Note: the PDK is modified. The flow below ran on ASAP7 with modified .lib files, in which the cells' delays, pin capacitances and power were randomly rescaled. The results are therefore not those of the original ASAP7. The other PDK files (.lef, .gds, wire RC) are unchanged.

## src/rtl/uart_pkg.sv

```systemverilog
// rtl/uart_pkg.sv - shared UART constants and receiver state encoding
package uart_pkg;

  localparam int DEFAULT_CLKS_PER_BIT = 16;
  localparam int DEFAULT_DATA_BITS    = 8;
  // start + 8 data + stop
  localparam int FRAME_BITS_8N1       = 10;

  localparam logic [2:0] ST_IDLE  = 3'd0;
  localparam logic [2:0] ST_START = 3'd1;
  localparam logic [2:0] ST_DATA  = 3'd2;
  localparam logic [2:0] ST_STOP  = 3'd3;
  localparam logic [2:0] ST_BRK   = 3'd4;

endpackage

```

## src/rtl/uart_rx_sync2.sv

```systemverilog
// rtl/uart_rx_sync2.sv - two-flop synchroniser for an async pin, resets to 1 (line idle)
module sync2 (
  input  logic C,
  input  logic R,
  input  logic d,
  output logic q
);

  logic s1;

  always_ff @(posedge C or negedge R) begin
    if (!R) begin
      s1 <= 1'b1;
      q  <= 1'b1;
    end else begin
      s1 <= d;
      q  <= s1;
    end
  end

endmodule

```

## src/rtl/uart_rx.sv

```systemverilog
// rtl/uart_rx.sv - 8N1 serial receiver with valid/ready byte output
module uart_rx
  import uart_pkg::*;
#(
  parameter int CLKS_PER_BIT = DEFAULT_CLKS_PER_BIT,
  parameter int DATA_BITS    = DEFAULT_DATA_BITS
) (
  input  logic                 C,
  input  logic                 R,
  input  logic                 rxd,
  output logic [DATA_BITS-1:0] data,
  output logic                 valid,
  input  logic                 ready,
  output logic                 frame_err,
  output logic                 overrun
);

  if ((CLKS_PER_BIT < 4) || ((CLKS_PER_BIT % 2) != 0)) begin : g_bad_clks
    $error("uart_rx: CLKS_PER_BIT must be even and >= 4");
  end
  if ((DATA_BITS < 5) || (DATA_BITS > 9)) begin : g_bad_bits
    $error("uart_rx: DATA_BITS must be 5..9");
  end

  localparam int CW = $clog2(CLKS_PER_BIT);
  localparam int BW = $clog2(DATA_BITS);
  localparam logic [CW-1:0] HALF_LAST = CW'(CLKS_PER_BIT / 2 - 1);
  localparam logic [CW-1:0] FULL_LAST = CW'(CLKS_PER_BIT - 1);
  localparam logic [BW-1:0] BIT_LAST  = BW'(DATA_BITS - 1);

  logic                 rxd_s;
  logic [2:0]           state;
  logic [CW-1:0]        cnt;
  logic [BW-1:0]        bit_idx;
  logic [DATA_BITS-1:0] shreg;
  logic                 done;

  sync2 u_sync (
    .C(C),
    .R(R),
    .d(rxd),
    .q(rxd_s)
  );

  always_ff @(posedge C or negedge R) begin
    if (!R) begin
      state     <= ST_IDLE;
      cnt       <= '0;
      bit_idx   <= '0;
      shreg     <= '0;
      done      <= 1'b0;
      data      <= '0;
      valid     <= 1'b0;
      frame_err <= 1'b0;
      overrun   <= 1'b0;
    end else begin
      done      <= 1'b0;
      frame_err <= 1'b0;
      overrun   <= 1'b0;

      case (state)
        ST_IDLE: begin
          if (!rxd_s) begin
            state <= ST_START;
            cnt   <= '0;
          end
        end
        ST_START: begin
          // mid-start-bit recheck rejects short glitches
          if (cnt == HALF_LAST) begin
            if (!rxd_s) begin
              state   <= ST_DATA;
              cnt     <= '0;
              bit_idx <= '0;
            end else begin
              state <= ST_IDLE;
            end
          end else begin
            cnt <= cnt + 1'b1;
          end
        end
        ST_DATA: begin
          if (cnt == FULL_LAST) begin
            cnt   <= '0;
            shreg <= {rxd_s, shreg[DATA_BITS-1:1]};
            if (bit_idx == BIT_LAST) state <= ST_STOP;
            else                     bit_idx <= bit_idx + 1'b1;
          end else begin
            cnt <= cnt + 1'b1;
          end
        end
        ST_STOP: begin
          if (cnt == FULL_LAST) begin
            cnt <= '0;
            if (rxd_s) begin
              done  <= 1'b1;
              state <= ST_IDLE;
            end else begin
              frame_err <= 1'b1;
              state     <= ST_BRK;
            end
          end else begin
            cnt <= cnt + 1'b1;
          end
        end
        ST_BRK: begin
          // a held-low line must go high before the next start is armed
          if (rxd_s) state <= ST_IDLE;
        end
        default: state <= ST_IDLE;
      endcase

      if (done) begin
        if (!valid || ready) begin
          data  <= shreg;
          valid <= 1'b1;
        end else begin
          overrun <= 1'b1;
        end
      end else if (valid && ready) begin
        valid <= 1'b0;
      end
    end
  end

endmodule

```

## config.mk

```make
export PLATFORM = asap7
export DESIGN_NAME = uart_rx
export DESIGN_NICKNAME = d
export VERILOG_FILES = /design/src/rtl/uart_pkg.sv /design/src/rtl/uart_rx_sync2.sv /design/src/rtl/uart_rx.sv
export SDC_FILE = /design/constraint.sdc
export NUM_CORES = 1
export LEC_CHECK = 0
export BC_NLDM_LIB_FILES = /design/modified/asap7sc7p5t_AO_RVT_FF_nldm_211120.lib /design/modified/asap7sc7p5t_INVBUF_RVT_FF_nldm_220122.lib /design/modified/asap7sc7p5t_OA_RVT_FF_nldm_211120.lib /design/modified/asap7sc7p5t_SIMPLE_RVT_FF_nldm_211120.lib /design/modified/asap7sc7p5t_SEQ_RVT_FF_nldm_220123.lib
export BUFFER_PORTS_ARGS = -buffer_cell BUFx2_ASAP7_75t_R
export CAP_MARGIN = 20
export CORE_UTILIZATION = 50
export CORNER = BC
export CTS_BUF_LIST = BUFx8_ASAP7_75t_R BUFx16f_ASAP7_75t_R
export DETAILED_ROUTE_END_ITERATION = 10
export PLACE_DENSITY = 0.79
export SETUP_SLACK_MARGIN = 30.0
export SYNTH_ARGS = -nofsm -noshare
export SYNTH_HDL_FRONTEND = slang
export SYNTH_SLANG_ARGS = --single-unit
```

## constraint.sdc

```tcl
# times in ps, capacitances in fF
create_clock -name C -period 240 [get_ports C]
set_input_delay 12 -clock C [delete_from_list [all_inputs] [get_ports C]]
set_output_delay 12 -clock C [all_outputs]
set_load 10 [all_outputs]
```

## asap7_excerpts/config.mk

```make
# From asap7/config.mk (excerpt)
# The design's config.mk overrides what is set with ?=.
export DONT_USE_CELLS          = *x1p*_ASAP7* *xp*_ASAP7*
export DONT_USE_CELLS          += SDF* ICG*
export IO_PLACER_H             ?= M4
export IO_PLACER_V             ?= M5
export PLACE_DENSITY ?= 0.60
export MIN_ROUTING_LAYER       ?= M2
export MIN_CLK_ROUTING_LAYER   ?= M4
export MAX_ROUTING_LAYER       ?= M7
```

## asap7_excerpts/tech.lef

```lef
# From asap7/lef/asap7_tech_1x_201209.lef (excerpt)
LAYER M2
  TYPE ROUTING ;
  DIRECTION HORIZONTAL ;
  WIDTH 0.018 ;
  PITCH 0.045 0.036 ;
END M2
LAYER M3
  TYPE ROUTING ;
  DIRECTION VERTICAL ;
  PITCH 0.036 ;
  WIDTH 0.018 ;
END M3
LAYER M4
  TYPE ROUTING ;
  DIRECTION HORIZONTAL ;
  PITCH 0.048 ;
  WIDTH 0.024 ;
END M4
LAYER M5
  TYPE ROUTING ;
  DIRECTION VERTICAL ;
  PITCH 0.048 ;
  WIDTH 0.024 ;
END M5
LAYER M6
  TYPE ROUTING ;
  DIRECTION HORIZONTAL ;
  PITCH 0.064 ;
  WIDTH 0.032 ;
END M6
LAYER M7
  TYPE ROUTING ;
  DIRECTION VERTICAL ;
  PITCH 0.064 ;
  WIDTH 0.032 ;
  TYPE ROUTING ;
  DIRECTION VERTICAL ;
END M7
# From asap7/lef/asap7sc7p5t_28_R_1x_220121a.lef (excerpt)
SITE asap7sc7p5t
  CLASS CORE ;
  SIZE 0.054 BY 0.270 ;
END asap7sc7p5t
```

## asap7_excerpts/setRC.tcl

```tcl
# From asap7/setRC.tcl (excerpt)
# kohm/um and fF/um, for estimates until the routed wires are extracted.
set_layer_rc -layer M2 -resistance 4.62311E-02 -capacitance 1.84542E-01
set_layer_rc -layer M3 -resistance 3.63251E-02 -capacitance 1.53955E-01
set_layer_rc -layer M4 -resistance 2.03083E-02 -capacitance 1.89434E-01
set_layer_rc -layer M5 -resistance 1.93005E-02 -capacitance 1.71593E-01
set_layer_rc -layer M6 -resistance 1.18619E-02 -capacitance 1.76146E-01
set_layer_rc -layer M7 -resistance 1.25311E-02 -capacitance 1.47030E-01
set_wire_rc -signal -resistance 3.23151E-02 -capacitance 1.73323E-01
set_wire_rc -clock -resistance 5.13971E-02 -capacitance 1.44549E-01
```

## asap7_excerpts/modified/cells.lib

```liberty
/* Modified .lib (not the original ASAP7 values) */
/* Excerpt of the modified library that the flow read. It holds, for a selection of cell families,
   the type with the most instances after synthesis of run 1. Some cells of the worst setup path
   after synthesis of run 1 are included. Some of that path's arcs have their delay table, with only
   the index points near the path's slews and loads. Of an arc's conditions, only those that set its
   delay on the path are kept. The other tables are samples, cut to their first index points. Units
   and nominal conditions, the same in each file, are given once. Everything else is left out. */
/* /design/modified/asap7sc7p5t_AO_RVT_FF_nldm_211120.lib (modified) */
library (asap7sc7p5t_AO_RVT_FF_nldm_211120) {
  delay_model : table_lookup;
  capacitive_load_unit (1,ff);
  leakage_power_unit : "1pW";
  time_unit : "1ps";
  voltage_unit : "1V";
  nom_voltage : 0.77;
  lu_table_template (delay_template_7x7_x1) {
    variable_1 : input_net_transition;
    variable_2 : total_output_net_capacitance;
  }
  cell (AO32x2_ASAP7_75t_R) {
    area : 0.13122;
    pin (Y) {
      direction : output;
      function : "(A1 * A2 * A3) + (B1 * B2)";
      max_capacitance : 92.16;
      timing () {
        related_pin : "B1";
        timing_sense : positive_unate;
        timing_type : combinational;
        when : "(A1 * A2 * !A3 * B2)";
        cell_rise (delay_template_7x7_x1) {
          index_1 ("10, 20");
          index_2 ("1.44, 2.88");
          values ( \
            "16.3816, 18.6592", \
            "18.5029, 20.7594" \
          );
        }
      }
    }
    pin (A1) {
      direction : input;
      capacitance : 0.567541;
    }
    pin (A2) {
      direction : input;
      capacitance : 0.474239;
    }
    pin (A3) {
      direction : input;
      capacitance : 0.522387;
    }
    pin (B1) {
      direction : input;
      capacitance : 0.492233;
    }
    pin (B2) {
      direction : input;
      capacitance : 0.448067;
    }
  }
  cell (AOI21x1_ASAP7_75t_R) {
    area : 0.11664;
    leakage_power () {
      value : 114.725;
    }
    pin (Y) {
      direction : output;
      function : "(!A1 * !B) + (!A2 * !B)";
      max_capacitance : 23.04;
    }
    pin (A1) {
      direction : input;
      capacitance : 1.25219;
    }
    pin (A2) {
      direction : input;
      capacitance : 1.10067;
    }
    pin (B) {
      direction : input;
      capacitance : 1.25404;
    }
  }
}
/* /design/modified/asap7sc7p5t_INVBUF_RVT_FF_nldm_220122.lib (modified) */
library (asap7sc7p5t_INVBUF_RVT_FF_nldm_211120) {
  lu_table_template (delay_template_7x7_x1) {
    variable_1 : input_net_transition;
    variable_2 : total_output_net_capacitance;
  }
  power_lut_template (power_template_7x7_x1) {
    variable_1 : input_transition_time;
    variable_2 : total_output_net_capacitance;
  }
  cell (BUFx2_ASAP7_75t_R) {
    area : 0.0729;
    leakage_power () {
      value : 105.244;
    }
    pin (Y) {
      direction : output;
      function : "A";
      max_capacitance : 92.16;
      timing () {
        related_pin : "A";
        timing_sense : positive_unate;
        timing_type : combinational;
        cell_rise (delay_template_7x7_x1) {
          index_1 ("5, 10");
          index_2 ("1.44, 2.88, 5.76");
          values ( \
            "6.92982, 8.17873, 10.3933", \
            "7.7625, 9.00823, 11.2242" \
          );
        }
      }
    }
    pin (A) {
      direction : input;
      capacitance : 0.669369;
    }
  }
  cell (INVx1_ASAP7_75t_R) {
    area : 0.04374;
    leakage_power () {
      value : 30.3331;
    }
    pin (Y) {
      direction : output;
      function : "!A";
      max_capacitance : 46.08;
      timing () {
        related_pin : "A";
        timing_sense : negative_unate;
        timing_type : combinational;
        cell_rise (delay_template_7x7_x1) {
          index_1 ("5, 10, 20");
          index_2 ("0.72, 1.44, 2.88");
          values ( \
            "4.53029, 6.25288, 9.62597", \
            "5.8195, 7.71972, 11.0776", \
            "7.64398, 10.168, 14.1454" \
          );
        }
      }
      internal_power () {
        related_pin : "A";
        rise_power (power_template_7x7_x1) {
          index_1 ("5, 10");
          index_2 ("0.72, 1.44, 2.88");
          values ( \
            "0.154553, 0.159175, 0.162968", \
            "0.148808, 0.15159, 0.154405" \
          );
        }
      }
    }
    pin (A) {
      direction : input;
      capacitance : 0.929854;
    }
  }
}
/* /design/modified/asap7sc7p5t_OA_RVT_FF_nldm_211120.lib (modified) */
library (asap7sc7p5t_OA_RVT_FF_nldm_211120) {
  lu_table_template (delay_template_7x7_x1) {
    variable_1 : input_net_transition;
    variable_2 : total_output_net_capacitance;
  }
  power_lut_template (power_template_7x7_x1) {
    variable_1 : input_transition_time;
    variable_2 : total_output_net_capacitance;
  }
  cell (OA21x2_ASAP7_75t_R) {
    area : 0.10206;
    leakage_power () {
      value : 171.67;
    }
    pin (Y) {
      direction : output;
      function : "(A1 * B) + (A2 * B)";
      max_capacitance : 92.16;
      timing () {
        related_pin : "A1";
        timing_sense : positive_unate;
        timing_type : combinational;
        cell_rise (delay_template_7x7_x1) {
          index_1 ("5, 10, 20");
          index_2 ("1.44, 2.88, 5.76");
          values ( \
            "9.78366, 11.3666, 14.0782", \
            "10.6979, 12.2812, 14.9906", \
            "12.4506, 14.0176, 16.7215" \
          );
        }
      }
      internal_power () {
        related_pin : "B";
        when : "(!A1 * A2)";
        rise_power (power_template_7x7_x1) {
          index_1 ("5, 10, 20");
          index_2 ("1.44, 2.88");
          values ( \
            "0.126027, 0.131859", \
            "0.122602, 0.128048", \
            "0.119842, 0.123738" \
          );
        }
      }
    }
    pin (A1) {
      direction : input;
      capacitance : 0.791497;
    }
    pin (A2) {
      direction : input;
      capacitance : 0.830067;
    }
    pin (B) {
      direction : input;
      capacitance : 0.814491;
    }
  }
}
/* /design/modified/asap7sc7p5t_SIMPLE_RVT_FF_nldm_211120.lib (modified) */
library (asap7sc7p5t_SIMPLE_RVT_FF_nldm_250407) {
  lu_table_template (delay_template_7x7) {
    variable_1 : input_net_transition;
    variable_2 : total_output_net_capacitance;
  }
  cell (AND2x2_ASAP7_75t_R) {
    area : 0.08748;
    cell_leakage_power : 97.7868;
    leakage_power () {
      value : 97.7868;
    }
    pin (Y) {
      direction : output;
      function : "(A * B)";
      max_capacitance : 92.16;
      timing () {
        related_pin : "A";
        timing_sense : positive_unate;
        timing_type : combinational;
        cell_rise (delay_template_7x7) {
          index_1 ("5, 10");
          index_2 ("1.44, 2.88");
          values ( \
            "12.021, 14.0794", \
            "12.8234, 14.8798" \
          );
        }
      }
    }
    pin (A) {
      direction : input;
      capacitance : 0.695598;
    }
    pin (B) {
      direction : input;
      capacitance : 0.709724;
    }
  }
  cell (NAND2x1_ASAP7_75t_R) {
    area : 0.08748;
    cell_leakage_power : 105.153;
    leakage_power () {
      value : 105.153;
    }
    pin (Y) {
      direction : output;
      function : "(!A) + (!B)";
      max_capacitance : 46.08;
      timing () {
        related_pin : "B";
        timing_sense : negative_unate;
        timing_type : combinational;
        cell_rise (delay_template_7x7) {
          index_1 ("10, 20, 40");
          index_2 ("0.72, 1.44, 2.88");
          values ( \
            "6.47721, 8.2306, 11.5289", \
            "8.33835, 10.6572, 14.3298", \
            "11.0637, 14.1017, 18.9231" \
          );
        }
      }
    }
    pin (A) {
      direction : input;
      capacitance : 1.39188;
    }
    pin (B) {
      direction : input;
      capacitance : 1.39391;
    }
  }
  cell (NAND2x2_ASAP7_75t_R) {
    area : 0.1458;
    pin (Y) {
      direction : output;
      function : "(!A) + (!B)";
      max_capacitance : 92.16;
      timing () {
        related_pin : "B";
        timing_sense : negative_unate;
        timing_type : combinational;
        cell_fall (delay_template_7x7) {
          index_1 ("20, 40, 80");
          index_2 ("1.44, 2.88, 5.76");
          values ( \
            "6.36101, 8.38947, 11.6068", \
            "7.60709, 10.3173, 14.5915", \
            "8.83776, 12.357, 18.0928" \
          );
        }
      }
    }
    pin (A) {
      direction : input;
      capacitance : 2.70783;
    }
    pin (B) {
      direction : input;
      capacitance : 2.86607;
    }
  }
  cell (NOR2x1_ASAP7_75t_R) {
    area : 0.08748;
    cell_leakage_power : 43.1205;
    leakage_power () {
      value : 43.1205;
    }
    pin (Y) {
      direction : output;
      function : "(!A * !B)";
      max_capacitance : 46.08;
    }
    pin (A) {
      direction : input;
      capacitance : 1.42717;
    }
    pin (B) {
      direction : input;
      capacitance : 1.44649;
    }
  }
  cell (NOR3x2_ASAP7_75t_R) {
    area : 0.2916;
    pin (Y) {
      direction : output;
      function : "(!A * !B * !C)";
      max_capacitance : 92.16;
      timing () {
        related_pin : "A";
        timing_sense : negative_unate;
        timing_type : combinational;
        cell_rise (delay_template_7x7) {
          index_1 ("20, 40, 80");
          index_2 ("2.88, 5.76, 11.52, 23.04");
          values ( \
            "10.1457, 13.7582, 19.9919, 32.2816", \
            "12.5723, 17.2009, 24.6727, 37.1363", \
            "15.6844, 21.7016, 31.2859, 46.4507" \
          );
        }
      }
    }
    pin (A) {
      direction : input;
      capacitance : 3.79962;
    }
    pin (B) {
      direction : input;
      capacitance : 3.71443;
    }
    pin (C) {
      direction : input;
      capacitance : 3.44776;
    }
  }
  cell (OR2x2_ASAP7_75t_R) {
    area : 0.08748;
    cell_leakage_power : 208.258;
    leakage_power () {
      value : 208.258;
    }
    pin (Y) {
      direction : output;
      function : "(A) + (B)";
      max_capacitance : 92.16;
    }
    pin (A) {
      direction : input;
      capacitance : 0.57986;
    }
    pin (B) {
      direction : input;
      capacitance : 0.577762;
    }
  }
  cell (OR5x1_ASAP7_75t_R) {
    area : 0.11664;
    pin (Y) {
      direction : output;
      function : "(A) + (B) + (C) + (D) + (E)";
      max_capacitance : 46.08;
      timing () {
        related_pin : "E";
        timing_sense : positive_unate;
        timing_type : combinational;
        cell_fall (delay_template_7x7) {
          index_1 ("10, 20, 40");
          index_2 ("0.72, 1.44, 2.88");
          values ( \
            "27.4923, 30.1844, 34.5726", \
            "28.7286, 31.4228, 35.8048", \
            "30.7496, 33.4564, 37.8429" \
          );
        }
      }
    }
    pin (A) {
      direction : input;
      capacitance : 0.573013;
    }
    pin (B) {
      direction : input;
      capacitance : 0.527703;
    }
    pin (C) {
      direction : input;
      capacitance : 0.525679;
    }
    pin (D) {
      direction : input;
      capacitance : 0.526089;
    }
    pin (E) {
      direction : input;
      capacitance : 0.567265;
    }
  }
  cell (TIEHIx1_ASAP7_75t_R) {
    area : 0.04374;
    cell_leakage_power : 1.65186;
    leakage_power () {
      value : 1.65186;
    }
    pin (H) {
      direction : output;
      function : "1";
    }
  }
  cell (XOR2x2_ASAP7_75t_R) {
    area : 0.16038;
    cell_leakage_power : 198.727;
    leakage_power () {
      value : 198.727;
    }
    pin (Y) {
      direction : output;
      function : "(A * !B) + (!A * B)";
      max_capacitance : 92.16;
      timing () {
        related_pin : "A";
        timing_sense : non_unate;
        timing_type : combinational;
        cell_rise (delay_template_7x7) {
          index_1 ("5, 10, 20");
          index_2 ("1.44, 2.88, 5.76");
          values ( \
            "12.2049, 13.5708, 15.896", \
            "12.9801, 14.3483, 16.673", \
            "14.3284, 15.6977, 18.0239" \
          );
        }
      }
    }
    pin (A) {
      direction : input;
      capacitance : 1.00578;
    }
    pin (B) {
      direction : input;
      capacitance : 1.09256;
    }
  }
}
/* /design/modified/asap7sc7p5t_SEQ_RVT_FF_nldm_220123.lib (modified) */
library (asap7sc7p5t_SEQ_RVT_FF_nldm_220123) {
  lu_table_template (delay_template_7x7) {
    variable_1 : input_net_transition;
    variable_2 : total_output_net_capacitance;
  }
  power_lut_template (passive_power_template_7x1) {
    variable_1 : input_transition_time;
  }
  cell (DFFASRHQNx1_ASAP7_75t_R) {
    area : 0.37908;
    leakage_power () {
      value : 224.992;
    }
    pin (QN) {
      direction : output;
      function : "IQN";
      max_capacitance : 46.08;
      timing () {
        related_pin : "CLK";
        timing_sense : non_unate;
        timing_type : rising_edge;
        cell_fall (delay_template_7x7) {
          index_1 ("5, 10");
          index_2 ("5.76, 11.52");
          values ( \
            "29.3227, 37.4014", \
            "30.1209, 38.1993" \
          );
        }
      }
    }
    pin (CLK) {
      direction : input;
      capacitance : 0.603782;
      internal_power () {
        when : "(!D * !RESETN * !SETN * !QN)";
        rise_power (passive_power_template_7x1) {
          index_1 ("5, 10, 20");
          values ( \
            "0.2007, 0.197796, 0.194983" \
          );
        }
      }
    }
    pin (D) {
      direction : input;
      capacitance : 0.748115;
    }
    pin (RESETN) {
      direction : input;
      capacitance : 0.963491;
    }
    pin (SETN) {
      direction : input;
      capacitance : 1.39735;
    }
    ff (IQN,IQNN) {
      clear : "!SETN";
      clocked_on : "CLK";
      next_state : "!D";
      preset : "!RESETN";
    }
  }
}
```

The following results are with the modified .lib, not the original.
[Yosys cells after proc, flatten, opt, wreduce, memory -nomap -nowiden]
Cells that the tools add are included.
Cells by class
  $add $sub $neg: 2
  equality and inequality tests: 16
  mux-type cells: 29
  reduce and logical (&&, ||, !) cells: 13
Operators with widths (number)
  $mux 3: 11
  $pmux 3 s5: 1
  $ne 2x2->1 const B: 7
  $mux 4: 3
  $pmux 4 s3: 1
  $mux 1: 11
  $eq 3x2->1 const B: 2
  $eq 3x3->1 const B: 2
  $pmux 3 s2: 1
  $reduce_and 2->1: 3
  $reduce_and 6->1: 1
  $reduce_and 5->1: 1
  $add 4x1->4 const B: 1
  $eq 4x3->1 const B: 1
  $eq 4x4->1 const B: 1
  $ne 2x1->1 const B: 2
  $reduce_bool 2->1: 2
  $add 3x1->3 const B: 1
  $eq 3x1->1 const B: 1
  $logic_not 3->1: 1
  $reduce_bool 3->1: 1
  $mux 2: 1
  $reduce_or 2->1: 1
  $logic_and 1x1->1: 1
  2 further kinds: 2
Word-level totals
  bits in registers: 32
  bits of input ports: 4
  output and inout port bits: 11
  word-level logic and storage cells: 71

[Depth between registers and ports, before layout]
Gate-level depths: netlist of run 1.
  depth after elaboration: 4
  depth in mapped cells: 6
  gate-level depth less buffers: 5

[Hierarchy]
From an unflattened synthesis of run 1, not the netlist that was laid out.
Second synthesis, totals
  cell total of the unflattened synthesis: 155
  area total of the unflattened synthesis: 23.255 µm²
By module, submodules not included
  uart_rx: times used 1, cells each 150, area an instance 22.307 µm², sequential area each 11.372 µm²
  sync2: times used 1, cells each 5, area an instance 0.948 µm², sequential area each 0.758 µm²

[Worst setup path before layout of run 1]
OpenSTA, ideal clock, no wires.
  path type: register to register
  start point: reg cnt[0]
  end point: reg cnt[2]
  library setup time: 7.6 ps
  arrival: 113.9 ps
  path slack: 118.5 ps
  stages on the path, launching flop included: 6
  path buffers: 0
  path through: DFFASRHQNx1 > NOR3x2 > NAND2x2 > OR5x1 > NAND2x1 > AO32x2
Between the ends
  cells in the longest elaborated chain, start to end: 3
Ends and longest elaborated chain
  start, declared: RTL line uart_rx.sv:33  | logic [CW-1:0] cnt;
  start signal, assigned: RTL line uart_rx.sv:79  | cnt <= cnt + 1'b1;
  start signal, assigned: RTL line uart_rx.sv:89  | cnt <= cnt + 1'b1;
  start signal, assigned: RTL line uart_rx.sv:103  | cnt <= cnt + 1'b1;
  $add 4x1->4, or another cell as far along: RTL line uart_rx.sv:79, uart_rx.sv:89, uart_rx.sv:103
  $mux 4 (on tied branches): RTL line uart_rx.sv:70, uart_rx.sv:83, uart_rx.sv:93
  $pmux 4 s3 (*): RTL line uart_rx.sv:61  | case (state)
Every way passes the cells marked *; elsewhere a longest branch is shown, timed or not.
A chain may end at the register's enable or synchronous reset.

[Worst setup path after layout of run 1]
  start point: reg state[2]
  end point: reg bit_idx[2]
Between the ends
  cells in the longest elaborated chain, start to end: 3
Ends and longest elaborated chain
  start, declared: RTL line uart_rx.sv:32  | logic [2:0] state;
  start signal, assigned: RTL line uart_rx.sv:47  | state <= ST_IDLE;
  start signal, assigned: RTL line uart_rx.sv:64  | state <= ST_START;
  start signal, assigned: RTL line uart_rx.sv:72  | state <= ST_DATA;
  $eq 3x1->1 or $eq 3x2->1 (tied branches): RTL line uart_rx.sv:61
  $ne 2x2->1 (no line) or $reduce_bool 2->1 (tied branches)
  $reduce_and 5->1 (no line)
  end signal, assigned: RTL line uart_rx.sv:87  | else bit_idx <= bit_idx + 1'b1;
  end, declared: RTL line uart_rx.sv:34  | logic [BW-1:0] bit_idx;
Parallel ways exist; a longest one is shown, timed or not.

[Use of the excerpt's cells after synthesis of run 1]
Cells by type
  DFFASRHQNx1: number 32, area of all instances 12.131 µm²
  INVx1: number 24, area of all instances 1.050 µm²
  OA21x2: number 16, area of all instances 1.633 µm²
  AND2x2: number 11, area of all instances 0.962 µm²
  NAND2x1: number 11, area of all instances 0.962 µm²
  AOI21x1: number 9, area of all instances 1.050 µm²
  BUFx2: number 5, area of all instances 0.364 µm²
  NOR2x1: number 3, area of all instances 0.262 µm²
  OR2x2: number 3, area of all instances 0.262 µm²
  NAND2x2: number 2, area of all instances 0.292 µm²
  NOR3x2: number 1, area of all instances 0.292 µm²
  XOR2x2: number 1, area of all instances 0.160 µm²
  AO32x2: number 1, area of all instances 0.131 µm²
  OR5x1: number 1, area of all instances 0.117 µm²
  TIEHIx1: number 1, area of all instances 0.044 µm²
  other types (15): number 29, area of all instances 3.178 µm²
  total: number 150, area of all instances 22.891 µm²

[Cell delays on the worst setup path before layout of run 1]
OpenSTA, ideal clock, no wires.
Launch
  path type: register to register
  clock arrival at the launching flip-flop: 0.0 ps
Arcs
  DFFASRHQNx1: pins CLK->QN, transitions rise->fall, input slew 0.0 ps, load 6.92 fF, arc delay 30.1 ps
  NOR3x2: pins A->Y, transitions fall->rise, input slew 23.8 ps, load 9.65 fF, arc delay 18.8 ps
  NAND2x2: pins B->Y, transitions rise->fall, input slew 29.9 ps, load 2.72 fF, arc delay 9.1 ps
  OR5x1: pins E->Y, transitions fall->fall, input slew 11.9 ps, load 1.39 fF, arc delay 30.2 ps
  NAND2x1: pins B->Y, transitions fall->rise, input slew 12.8 ps, load 1.77 fF, arc delay 9.7 ps
  AO32x2: pins B1->Y, transitions rise->rise, input slew 13.0 ps, load 0.75 fF, arc delay 15.9 ps
At the end point
  arrival: 113.9 ps
  data required time: 232.4 ps
  path slack: 118.5 ps

The following results are with the modified .lib, not the original.
==> results of run 1 <==
-- routing by layer --
| layer | global-route usage, % | up-vias | share of wire [%] |
|---|---|---|---|
| M7 | 0 | - | 0 |
| M6 | 0 | 0 | 0 |
| M5 | 2.36 | 0 | 2.8 |
| M4 | 2.47 | 12 | 10 |
| M3 | 12.2 | 96 | 53 |
| M2 | 13.0 | 816 | 34 |
| M1 | - | 554 | - |
-- flip-flops by register name, summed over array words and instances (netlist names) --
signal and cells:
valid 1, shreg 8, overrun 1, done 1, bit_idx 3, cnt 4
u_sync.s1 1, u_sync.q 1, data 8, frame_err 1, state 3
-- cell families (layout without fill, tap and decap cells) --
kind of cell	Yosys count	after routing	synth area share [%]
and+or+nand+nor	46	46	20.1
DFF	32	32	53.0
xor gates and xnor gates	1	1	0.701
other	1	32	0.191
buffers and inverters	31	50	7.01
AOI/OAI and AO/OA	39	39	19.0
-- worst min-delay path, cell delays in order --
cell and delay [ps]:
BUFx2 6, BUFx2 6, BUFx2 6
-- metrics by stage --
| step | util [%] | worst slack, ps | total power [W] |
|---|---|---|---|
| 6_report | 63.5 | 104 | 0.000806 |
| 5_1_grt | 63.5 | 103 | 0.000833 |
| 4_1_cts | 63.5 | 106 | 0.000808 |
| 3_5_place_dp | 60.3 | 109 | 0.000616 |
| 3_3_place_gp | 60.3 | 111 | 0.000606 |
| 2_1_floorplan | - | 119 | 0.000562 |
-- repair_timing --
action | CTS | global route
setup buffers | 0 | 0
hold endpoints to repair | 2 | 0
hold buffers | 3 | 0
-- power breakdown --
part,total (W),internal [W],switching [W]
Combinational,0.000333,0.0000997,0.000233
Clock,0.000187,0.000109,0.0000785
Sequential,0.000286,0.000179,0.000107
Total,0.000806,0.000387,0.000418
-- final cells by class --
cell class              instances  area [um^2]  area share, %
inverters                      25         1.12           4.08
clock inverters                 2       0.0875          0.318
clock buffers                   6         1.05           3.81
flip-flops and latches         32         12.1           44.0
well taps                      48         1.40           5.08
tie cells                      32         1.40           5.08
multi-input cells              86         9.11           33.1
repair buffers                 17         1.24           4.50
-- how the worst max path moves through the flow --
stage	from	endpoint	slack, ps	depth (start not counted)
final	state[2]$_DFFE_PN0P_	bit_idx[2]$_DFFE_PN0P_	104	5
after floorplan	cnt[0]$_DFFE_PN0P_	cnt[2]$_DFFE_PN0P_	119	5
after CTS	state[2]$_DFFE_PN0P_	bit_idx[2]$_DFFE_PN0P_	106	5
after global routing	state[2]$_DFFE_PN0P_	bit_idx[2]$_DFFE_PN0P_	103	5
after global placement	state[2]$_DFFE_PN0P_	bit_idx[2]$_DFFE_PN0P_	111	5
after detailed placement	state[2]$_DFFE_PN0P_	bit_idx[2]$_DFFE_PN0P_	109	5
-- cells in the final DEF (no fill, tap or decap), drive strengths merged, types with 5 or more instances in the layout --
cell type / n
DFFASRHQN: 32
TIEHI: 32
INV: 27
BUF: 23
OA21: 16
NAND2: 13
AND2: 11
AOI21: 9
AO21: 5
==> impl_metrics.csv, run 1 <==
group,metric,value,unit
clock_network,clockBufferDepth,2,
sta,hold_viol_final,0,
synth,ys_warn_count,1,
die,io_pins,15,
run_status,status,"complete, no violations",
die,die_width,8.77,um
clock_network,htreeDepth,2,
sta,fin_crit,136,ps
clock_network,ctsResizeCount,0,
synth,synthFlopType,"DFFASRHQNx1",
critical_path,worstSetupStartpointType,"flop",
global_routing,grt.total_usage,6.12,%
sta,rsz0062_at_grt,"false",
die,start_util,52.8,%
critical_path,r2r_end,"bit_idx[2]$_DFFE_PN0P_",
critical_path,rr_worst_depth,5,
placed_design,gp_congestion,0.494,
critical_path,critPathSlowestCell,"DFFASRHQNx1",
synth,yosys-top-cells-area,"DFFASRHQNx1, OA21x2, AOI21x1",
die,rows,24,
min_path,min_path_cells,3,
synth,synth_cell_types,30,
routing,first_iter_violations,14,
clock_network,cts-root-buf,"BUFx8",
cells_and_area,antennaDiodeCount,0,
synth,synth-async-reset-ratio,100,%
global_routing,grt.overflow.total,0,
sta,setup_viol,0,
global_routing,grt_pass1_vias,1339,
routing,drc,0,
placed_design,dpl-instance-area,26.2,um^2
synth,synth_most_common_cell,"DFFASRHQNx1",
die,dieHeight,8.77,um
cells_and_area,fin_cells,248,
critical_path,critPathBufInv,1,
global_routing,grt_max_degree,33,
sta,skew,1.50,ps
critical_path,regToRegSetupSlack,104,ps
critical_path,cp_slowest_stage_delay,41,ps
synth,yosys-top-cells-count,"DFFASRHQNx1, INVx1, OA21x2",
critical_path,end_kind,"flop",
cells_and_area,nets,203,
routing,vias,1478,
cells_and_area,drive_gt1_share,30.5,%
synth,ys_ff_latch,32,
synth,synth_area_per_cell,0.153,um^2
sta,fin_setup_tns,0,ps
critical_path,r2r-start,"state[2]$_DFFE_PN0P_",
power,power.leakage,16.2,nW
synth,synth_top_area_share,53.0,%
critical_path,cp.required,251,ps
global_routing,grt_pass1_wl,596,um
synth,synth.cell_area,22.9,um^2
min_path,whs_endpoint,"u_sync.s1$_DFF_PN1_",
clock_network,numCtsBuffers,5,
routing,routed_wl,354,um
critical_path,crit_type,"flop to flop",
placed_design,hpwl,253,um
sta,slew_violations,0,
placed_design,portBuffers,14,
synth,yosysTopAreaCell,"DFFASRHQNx1",
sta,relSlewSlack,79.0,%
power,irDropWorstVdd,6320,uV
clock_network,clk_latency,20,ps
die,die-area,76.8,um^2
critical_path,crit_path_cell_trace,"INVx1 -> OR3x1 -> NOR2x2 -> AND4x1 -> AO21x1",
clock_network,clock-sinks,32,
routing,dr_wl_m4,37,um
cells_and_area,post-route-cell-area,27.5,um^2
power,powerDensity,29300,mW/mm^2
sta,fmax,7.33,GHz
synth,synthCells,150,
routing,dr.pass1.iters,2,
min_path,min_from,"rxd",
routing,ant_nets,0,
job,drv_cap,0,
clock_network,cts.clk_slew.worst_paths,7,ps
clock_network,cts_tree,"done",
critical_path,critPathMaxFanout,15,
cells_and_area,fillers,210,
sta,post-route-period-util,56.8,%
sta,tightestPinTransition,67.3,ps
die,core-area,43.4,um^2
sta,fin_hold_ws,4.49,ps
routing,wl_m2,119,um
routing,via_per_inst,5.96,
cells_and_area,synthToLayoutAreaGrowth,20.3,%
min_path,hold_class,"primary input to flop",
placed_design,placedCellCount,237,
critical_path,critical-path-top-delay-family,"simple AND/OR/NAND/NOR gates",
routing,avgRoutedWirePerCell,1.43,um
routing,wl_m3,186,um
synth,seq_area_frac_synth,53.0,%
critical_path,critPathArrivalTime,148,ps
(Power assumes the default switching activity.)
==> inputs of run 2 (changes only) <==
Clock period 240 ps to 145 ps, I/O delays scaled along.
The following results are with the modified .lib, not the original.
==> run 2 against run 1 <==
Non-clock buffer count increased by 18. Hold slack worse by 4.3 ps. Die area unchanged. Utilization grew 4.2 points. Sequential share of layout area down 2.7 points. Combinational power rose by 110%. Sequential power up 49%. Clock-buffer cell count increased by 1. Critical path type unchanged. Largest cell class unchanged.
==> impl_metrics.csv, run 2 (same netlist as run 1, synthesis figures left out) <==
group,metric,value,unit
run_status,status,"complete, no violations",
clock_network,cts.clk_slew.worst_paths,7,ps
cells_and_area,nets,221,
critical_path,end_kind,"flop",
sta,post-route-period-util,79.2,%
cells_and_area,antennaDiodeCount,0,
power,power.leakage,18.7,nW
routing,avgRoutedWirePerCell,1.45,um
routing,drc,0,
sta,rsz0062_at_grt,"true",
critical_path,crit_type,"flop to flop",
placed_design,hpwl,257,um
sta,tightestPinTransition,68.4,ps
global_routing,grt.total_usage,6.48,%
die,start_util,52.8,%
die,die_width,8.77,um
die,rows,24,
critical_path,critPathMaxFanout,3,
clock_network,cts-root-buf,"BUFx8",
die,core-area,43.4,um^2
min_path,hold_class,"primary input to flop",
critical_path,worstSetupStartpointType,"flop",
critical_path,endpoint,"cnt[2]$_DFFE_PN0P_",
sta,fmax,8.71,GHz
sta,hold_viol_final,0,
critical_path,rr_worst_depth,5,
die,die-area,76.8,um^2
cells_and_area,fillers,197,
clock_network,clock-sinks,32,
routing,ant_nets,0,
job,drv_cap,0,
clock_network,cts_tree,"done",
critical_path,critPathArrivalTime,126,ps
routing,routed_wl,386,um
routing,via_per_inst,5.86,
power,irDropWorstVdd,9270,uV
critical_path,r2r-start,"cnt[1]$_DFFE_PN0P_",
clock_network,ctsResizeCount,0,
power,powerDensity,49900,mW/mm^2
clock_network,clockBufferDepth,2,
routing,first_iter_violations,17,
clock_network,numCtsBuffers,5,
sta,fin_crit,115,ps
sta,slew_violations,0,
routing,vias,1559,
placed_design,dpl-instance-area,26.4,um^2
sta,relSlewSlack,78.6,%
global_routing,grt_pass1_wl,636,um
sta,setup_viol,0,
global_routing,grt_pass1_vias,1423,
clock_network,clk_latency,20,ps
global_routing,grt_max_degree,33,
sta,fin_setup_tns,0,ps
routing,dr.pass1.iters,2,
global_routing,grt.overflow.total,0,
cells_and_area,layout_common_cells,"DFFASRHQNx1, TIEHIx1, INVx1",
clock_network,htreeDepth,2,
cells_and_area,post-route-cell-area,29.3,um^2
critical_path,regToRegSetupSlack,30,ps
placed_design,gp_congestion,0.484,
cells_and_area,drive_gt1_share,38.1,%
critical_path,crit_path_start,"cnt[1]$_DFFE_PN0P_",
placed_design,portBuffers,14,
cells_and_area,synthToLayoutAreaGrowth,28.2,%
die,dieHeight,8.77,um
sta,fin_hold_ws,0.202,ps
critical_path,r2r_end,"cnt[2]$_DFFE_PN0P_",
cells_and_area,reg.largest.list,"data (8), shreg (8), cnt (4)",
sta,skew,1.27,ps
die,io_pins,15,
critical_path,cp.required,157,ps
## run 2: final cells by class
cell class	count	area, um^2	share of cell area [%]
Sequential cell	32	12.1	41.3
Multi-Input combinational cell	86	9.11	31.0
Timing Repair Buffer	35	2.86	9.74
Tap cell	48	1.40	4.77
Tie cell	32	1.40	4.77
Clock buffer	7	1.22	4.17
Inverter	25	1.15	3.92
Clock inverter	1	0.0729	0.248
## run 2: report_power, final
group / internal [W] / switching, W
Clock: 0.000209 / 0.000141
Sequential: 0.000296 / 0.000129
Combinational: 0.000233 / 0.000456
Total: 0.000738 / 0.000725
## run 2: timing repair
item                                    CTS  global route
endpoints found under the setup margin   15            12
hold buffers                              4             0
setup buffers                            12             3
hold endpoints to repair                  2             0
cloned                                    0             0
pin swaps                                 1             1
## run 2: metal layers
metal / GRT usage [%] / wire length [um] / part of all wire [%]
M7: 0 / 0 / 0
M6: 0 / 0 / 0
M5: 2.53 / 11 / 2.8
M4: 2.36 / 34 / 8.8
M3: 12.9 / 197 / 51
M2: 13.9 / 143 / 37
## run 2: worst min path at each step
stage / start / endpoint / slack [ps] / depth (start not counted)
global placement: rxd / u_sync.s1$_DFF_PN1_ / 8 / 1
finish: rxd / u_sync.s1$_DFF_PN1_ / 0.2 / 3
CTS: rxd / u_sync.s1$_DFF_PN1_ / 0.09 / 3
detailed placement: rxd / u_sync.s1$_DFF_PN1_ / 8 / 1
global route: rxd / u_sync.s1$_DFF_PN1_ / 0.1 / 3
floorplan: R / u_sync.q$_DFF_PN1_ / -6 / 0
## run 2: metrics by stage
stage	setup slack (ps)	instances	power [W]	util [%]
floorplan	28.8	181	0.000933	-
global placement	25.9	239	0.00101	60.8
detailed placement	24.0	239	0.00102	60.8
CTS	30.5	263	0.00144	67.0
global route	28.7	266	0.00151	67.6
finish	30.2	266	0.00146	67.6
## run 2: worst max-delay path: stages, from the launching register on
cell,delay (ps)
DFFASRHQNx1,28
NOR3x2,15
NAND2x2,8
OR5x1,26
NAND2x1,11
AO32x2,17
==> inputs of run 3 (changes only) <==
Clock period 145 ps to 110 ps, I/O delays scaled along.
The following results are with the modified .lib, not the original.
==> run 3 against run 2 <==
The flow now finishes with violations (hold timing, setup timing). First-iteration DRC count grew 29%. Die area did not move. Fmax rose by 4.0%. Setup slack worse by 31 ps. Sequential power rose by 37%. Final cell count grew 5.3%. Clock power rose by 38%. Critical path type unchanged. Critical endpoint unchanged.
==> impl_metrics.csv, run 3 (same netlist as run 1, synthesis figures left out) <==
group,metric,value,unit
critical_path,cp.required,123,ps
cells_and_area,drive_gt1_share,43.5,%
cells_and_area,final_util,72.5,%
routing,routed.top_layer,"M5",
power,powerDensity,65800,mW/mm^2
sta,setup_slack,-0.357,ps
clock_network,clock-sinks,32,
clock_network,clk_latency,20,ps
global_routing,grt.overflow.total,0,
sta,rsz0062_at_grt,"true",
global_routing,grt_pass1_vias,1498,
cells_and_area,fillers,188,
placed_design,hpwl,281,um
sta,tightestPinTransition,75.4,ps
power,power_frac_seq,28.2,%
sta,fin_crit,110,ps
routing,ant_nets,0,
critical_path,critPathArrivalTime,123,ps
die,start_util,52.8,%
cells_and_area,multi_input_area,9.86,um^2
placed_design,dp_slack,-0.588,ps
routing,avgRoutedWirePerCell,1.37,um
critical_path,crit_type,"flop to flop",
run_status,violations,"hold timing, setup timing",
power,p_int,0.00105,W
sta,hold_viol_final,6,
clock_network,clockBufferDepth,2,
die,die_width,8.77,um
routing,wl_m2,135,um
cells_and_area,seq_area,12.1,um^2
power,combPwrFrac,48.5,%
critical_path,end_kind,"flop",
job,drv_cap,0,
cells_and_area,layout_common_cells,"DFFASRHQNx1, TIEHIx1, BUFx3",
sta,fmax,9.06,GHz
clock_network,cts.clk_slew.worst_paths,8,ps
die,die-area,76.8,um^2
clock_network,numCtsBuffers,5,
routing,via_per_inst,5.74,
sta,skew,1.54,ps
sta,slew_violations,0,
sta,relSlewSlack,76.4,%
clock_network,cts-root-buf,"BUFx8",
clock_network,htreeDepth,2,
routing,first_iter_violations,22,
power,clkPwrFrac,23.3,%
sta,setup_viol,1,
die,core-area,43.4,um^2
cells_and_area,reg.largest.list,"data (8), shreg (8), cnt (4)",
global_routing,grt.total_usage,6.75,%
sta,fin_hold_ws,-2.62,ps
die,dieHeight,8.77,um
power,power.leakage,22.1,nW
power,switching_share,49.3,%
global_routing,grt_max_degree,33,
routing,routed_wl,384,um
global_routing,grt_pass1_wl,661,um
critical_path,worstSetupStartpointType,"flop",
cells_and_area,antennaDiodeCount,0,
cells_and_area,nets,235,
placed_design,portBuffers,14,
die,rows,24,
routing,dr.pass1.iters,3,
routing,wl_m3,215,um
die,io_pins,15,
routing,vias,1606,
min_path,hold_class,"primary input to asynchronous set/reset pin",
run_status,status,"complete, but fails checks",
sta,post-route-period-util,100,%
routing,dr_wl_m4,26,um
power,netSwitchingPower,0.00102,W
placed_design,gp_congestion,0.512,
power,irDropWorstVdd,13400,uV
cells_and_area,synthToLayoutAreaGrowth,37.4,%
critical_path,critPathMaxFanout,4,
clock_network,cts_tree,"done",
routing,drc,0,
## run 3: repair_timing
| item | in CTS | in global routing |
|---|---|---|
| hold endpoints to repair | 2 | 0 |
| gates cloned | 1 | 0 |
| hold buffers | 5 | 0 |
| gates resized for setup | 11 | 3 |
| pin swaps | 10 | 3 |
| setup buffers | 9 | 0 |
| endpoints found under the setup margin | 28 | 21 |
## run 3: area by class of cell
class	instances	share of cell area, %
clock buffers	6	3.80
well taps	48	4.45
flip-flops and latches	32	38.6
inverters	25	3.66
multi-input cells	86	31.3
repair buffers	49	13.3
clock inverters	2	0.417
tie cells	32	4.45
## run 3: power groups by stage
stage | sequential, W | combinational (W) | clock (W)
after global routing | 0.000594 | 0.00103 | 0.000498
after detailed placement | 0.000571 | 0.000908 | 0
after CTS | 0.000576 | 0.00100 | 0.000484
after global placement | 0.000565 | 0.000889 | 0
after floorplan | 0.000582 | 0.000650 | 0
final | 0.000583 | 0.00100 | 0.000482
## run 3: final timing paths
path,start,end,slack (ps),cells past startpoint
worst min register to register,u_sync.s1$_DFF_PN1_,u_sync.q$_DFF_PN1_,19,1
worst max-delay path,cnt[0]$_DFFE_PN0P_,cnt[2]$_DFFE_PN0P_,-0.4,5
max in group asynchronous,R,cnt[2]$_DFFE_PN0P_,95,1
worst max register to register,cnt[0]$_DFFE_PN0P_,cnt[2]$_DFFE_PN0P_,-0.4,5
min in group C,ready,valid$_DFFE_PN0P_,4,4
worst min-delay path,R,data[4]$_DFFE_PN0P_,-3,1
## run 3: worst max-delay path, stage by stage, from the launching register on
cell and delay (ps):
DFFASRHQNx1 28, NOR3x2 16, NAND2x2 7, OR5x1 24, NAND2x1 10, AO32x2 15
## run 3: per-stage QoR
step / cell area [um^2] / hold slack [ps] / instances / setup TNS [ps] / power (W)
5_1_grt: 31.4 / 0.617 / 280 / -3.32 / 0.00213
3_3_place_gp: 28.0 / 6.35 / 257 / 0 / 0.00145
6_report: 31.4 / -2.62 / 280 / -0.357 / 0.00207
2_1_floorplan: 24.4 / -7.91 / 181 / -23.4 / 0.00123
4_1_cts: 31.3 / 1.33 / 280 / 0 / 0.00206
3_5_place_dp: 28.0 / 6.42 / 257 / -0.588 / 0.00148
## run 3: layer usage
layer  up-vias  GRT usage [%]
M5           0           2.13
M4          14           2.14
M2         898           13.2
M1         618              -
M7           -              0
M3          76           15.1
M6           0              0
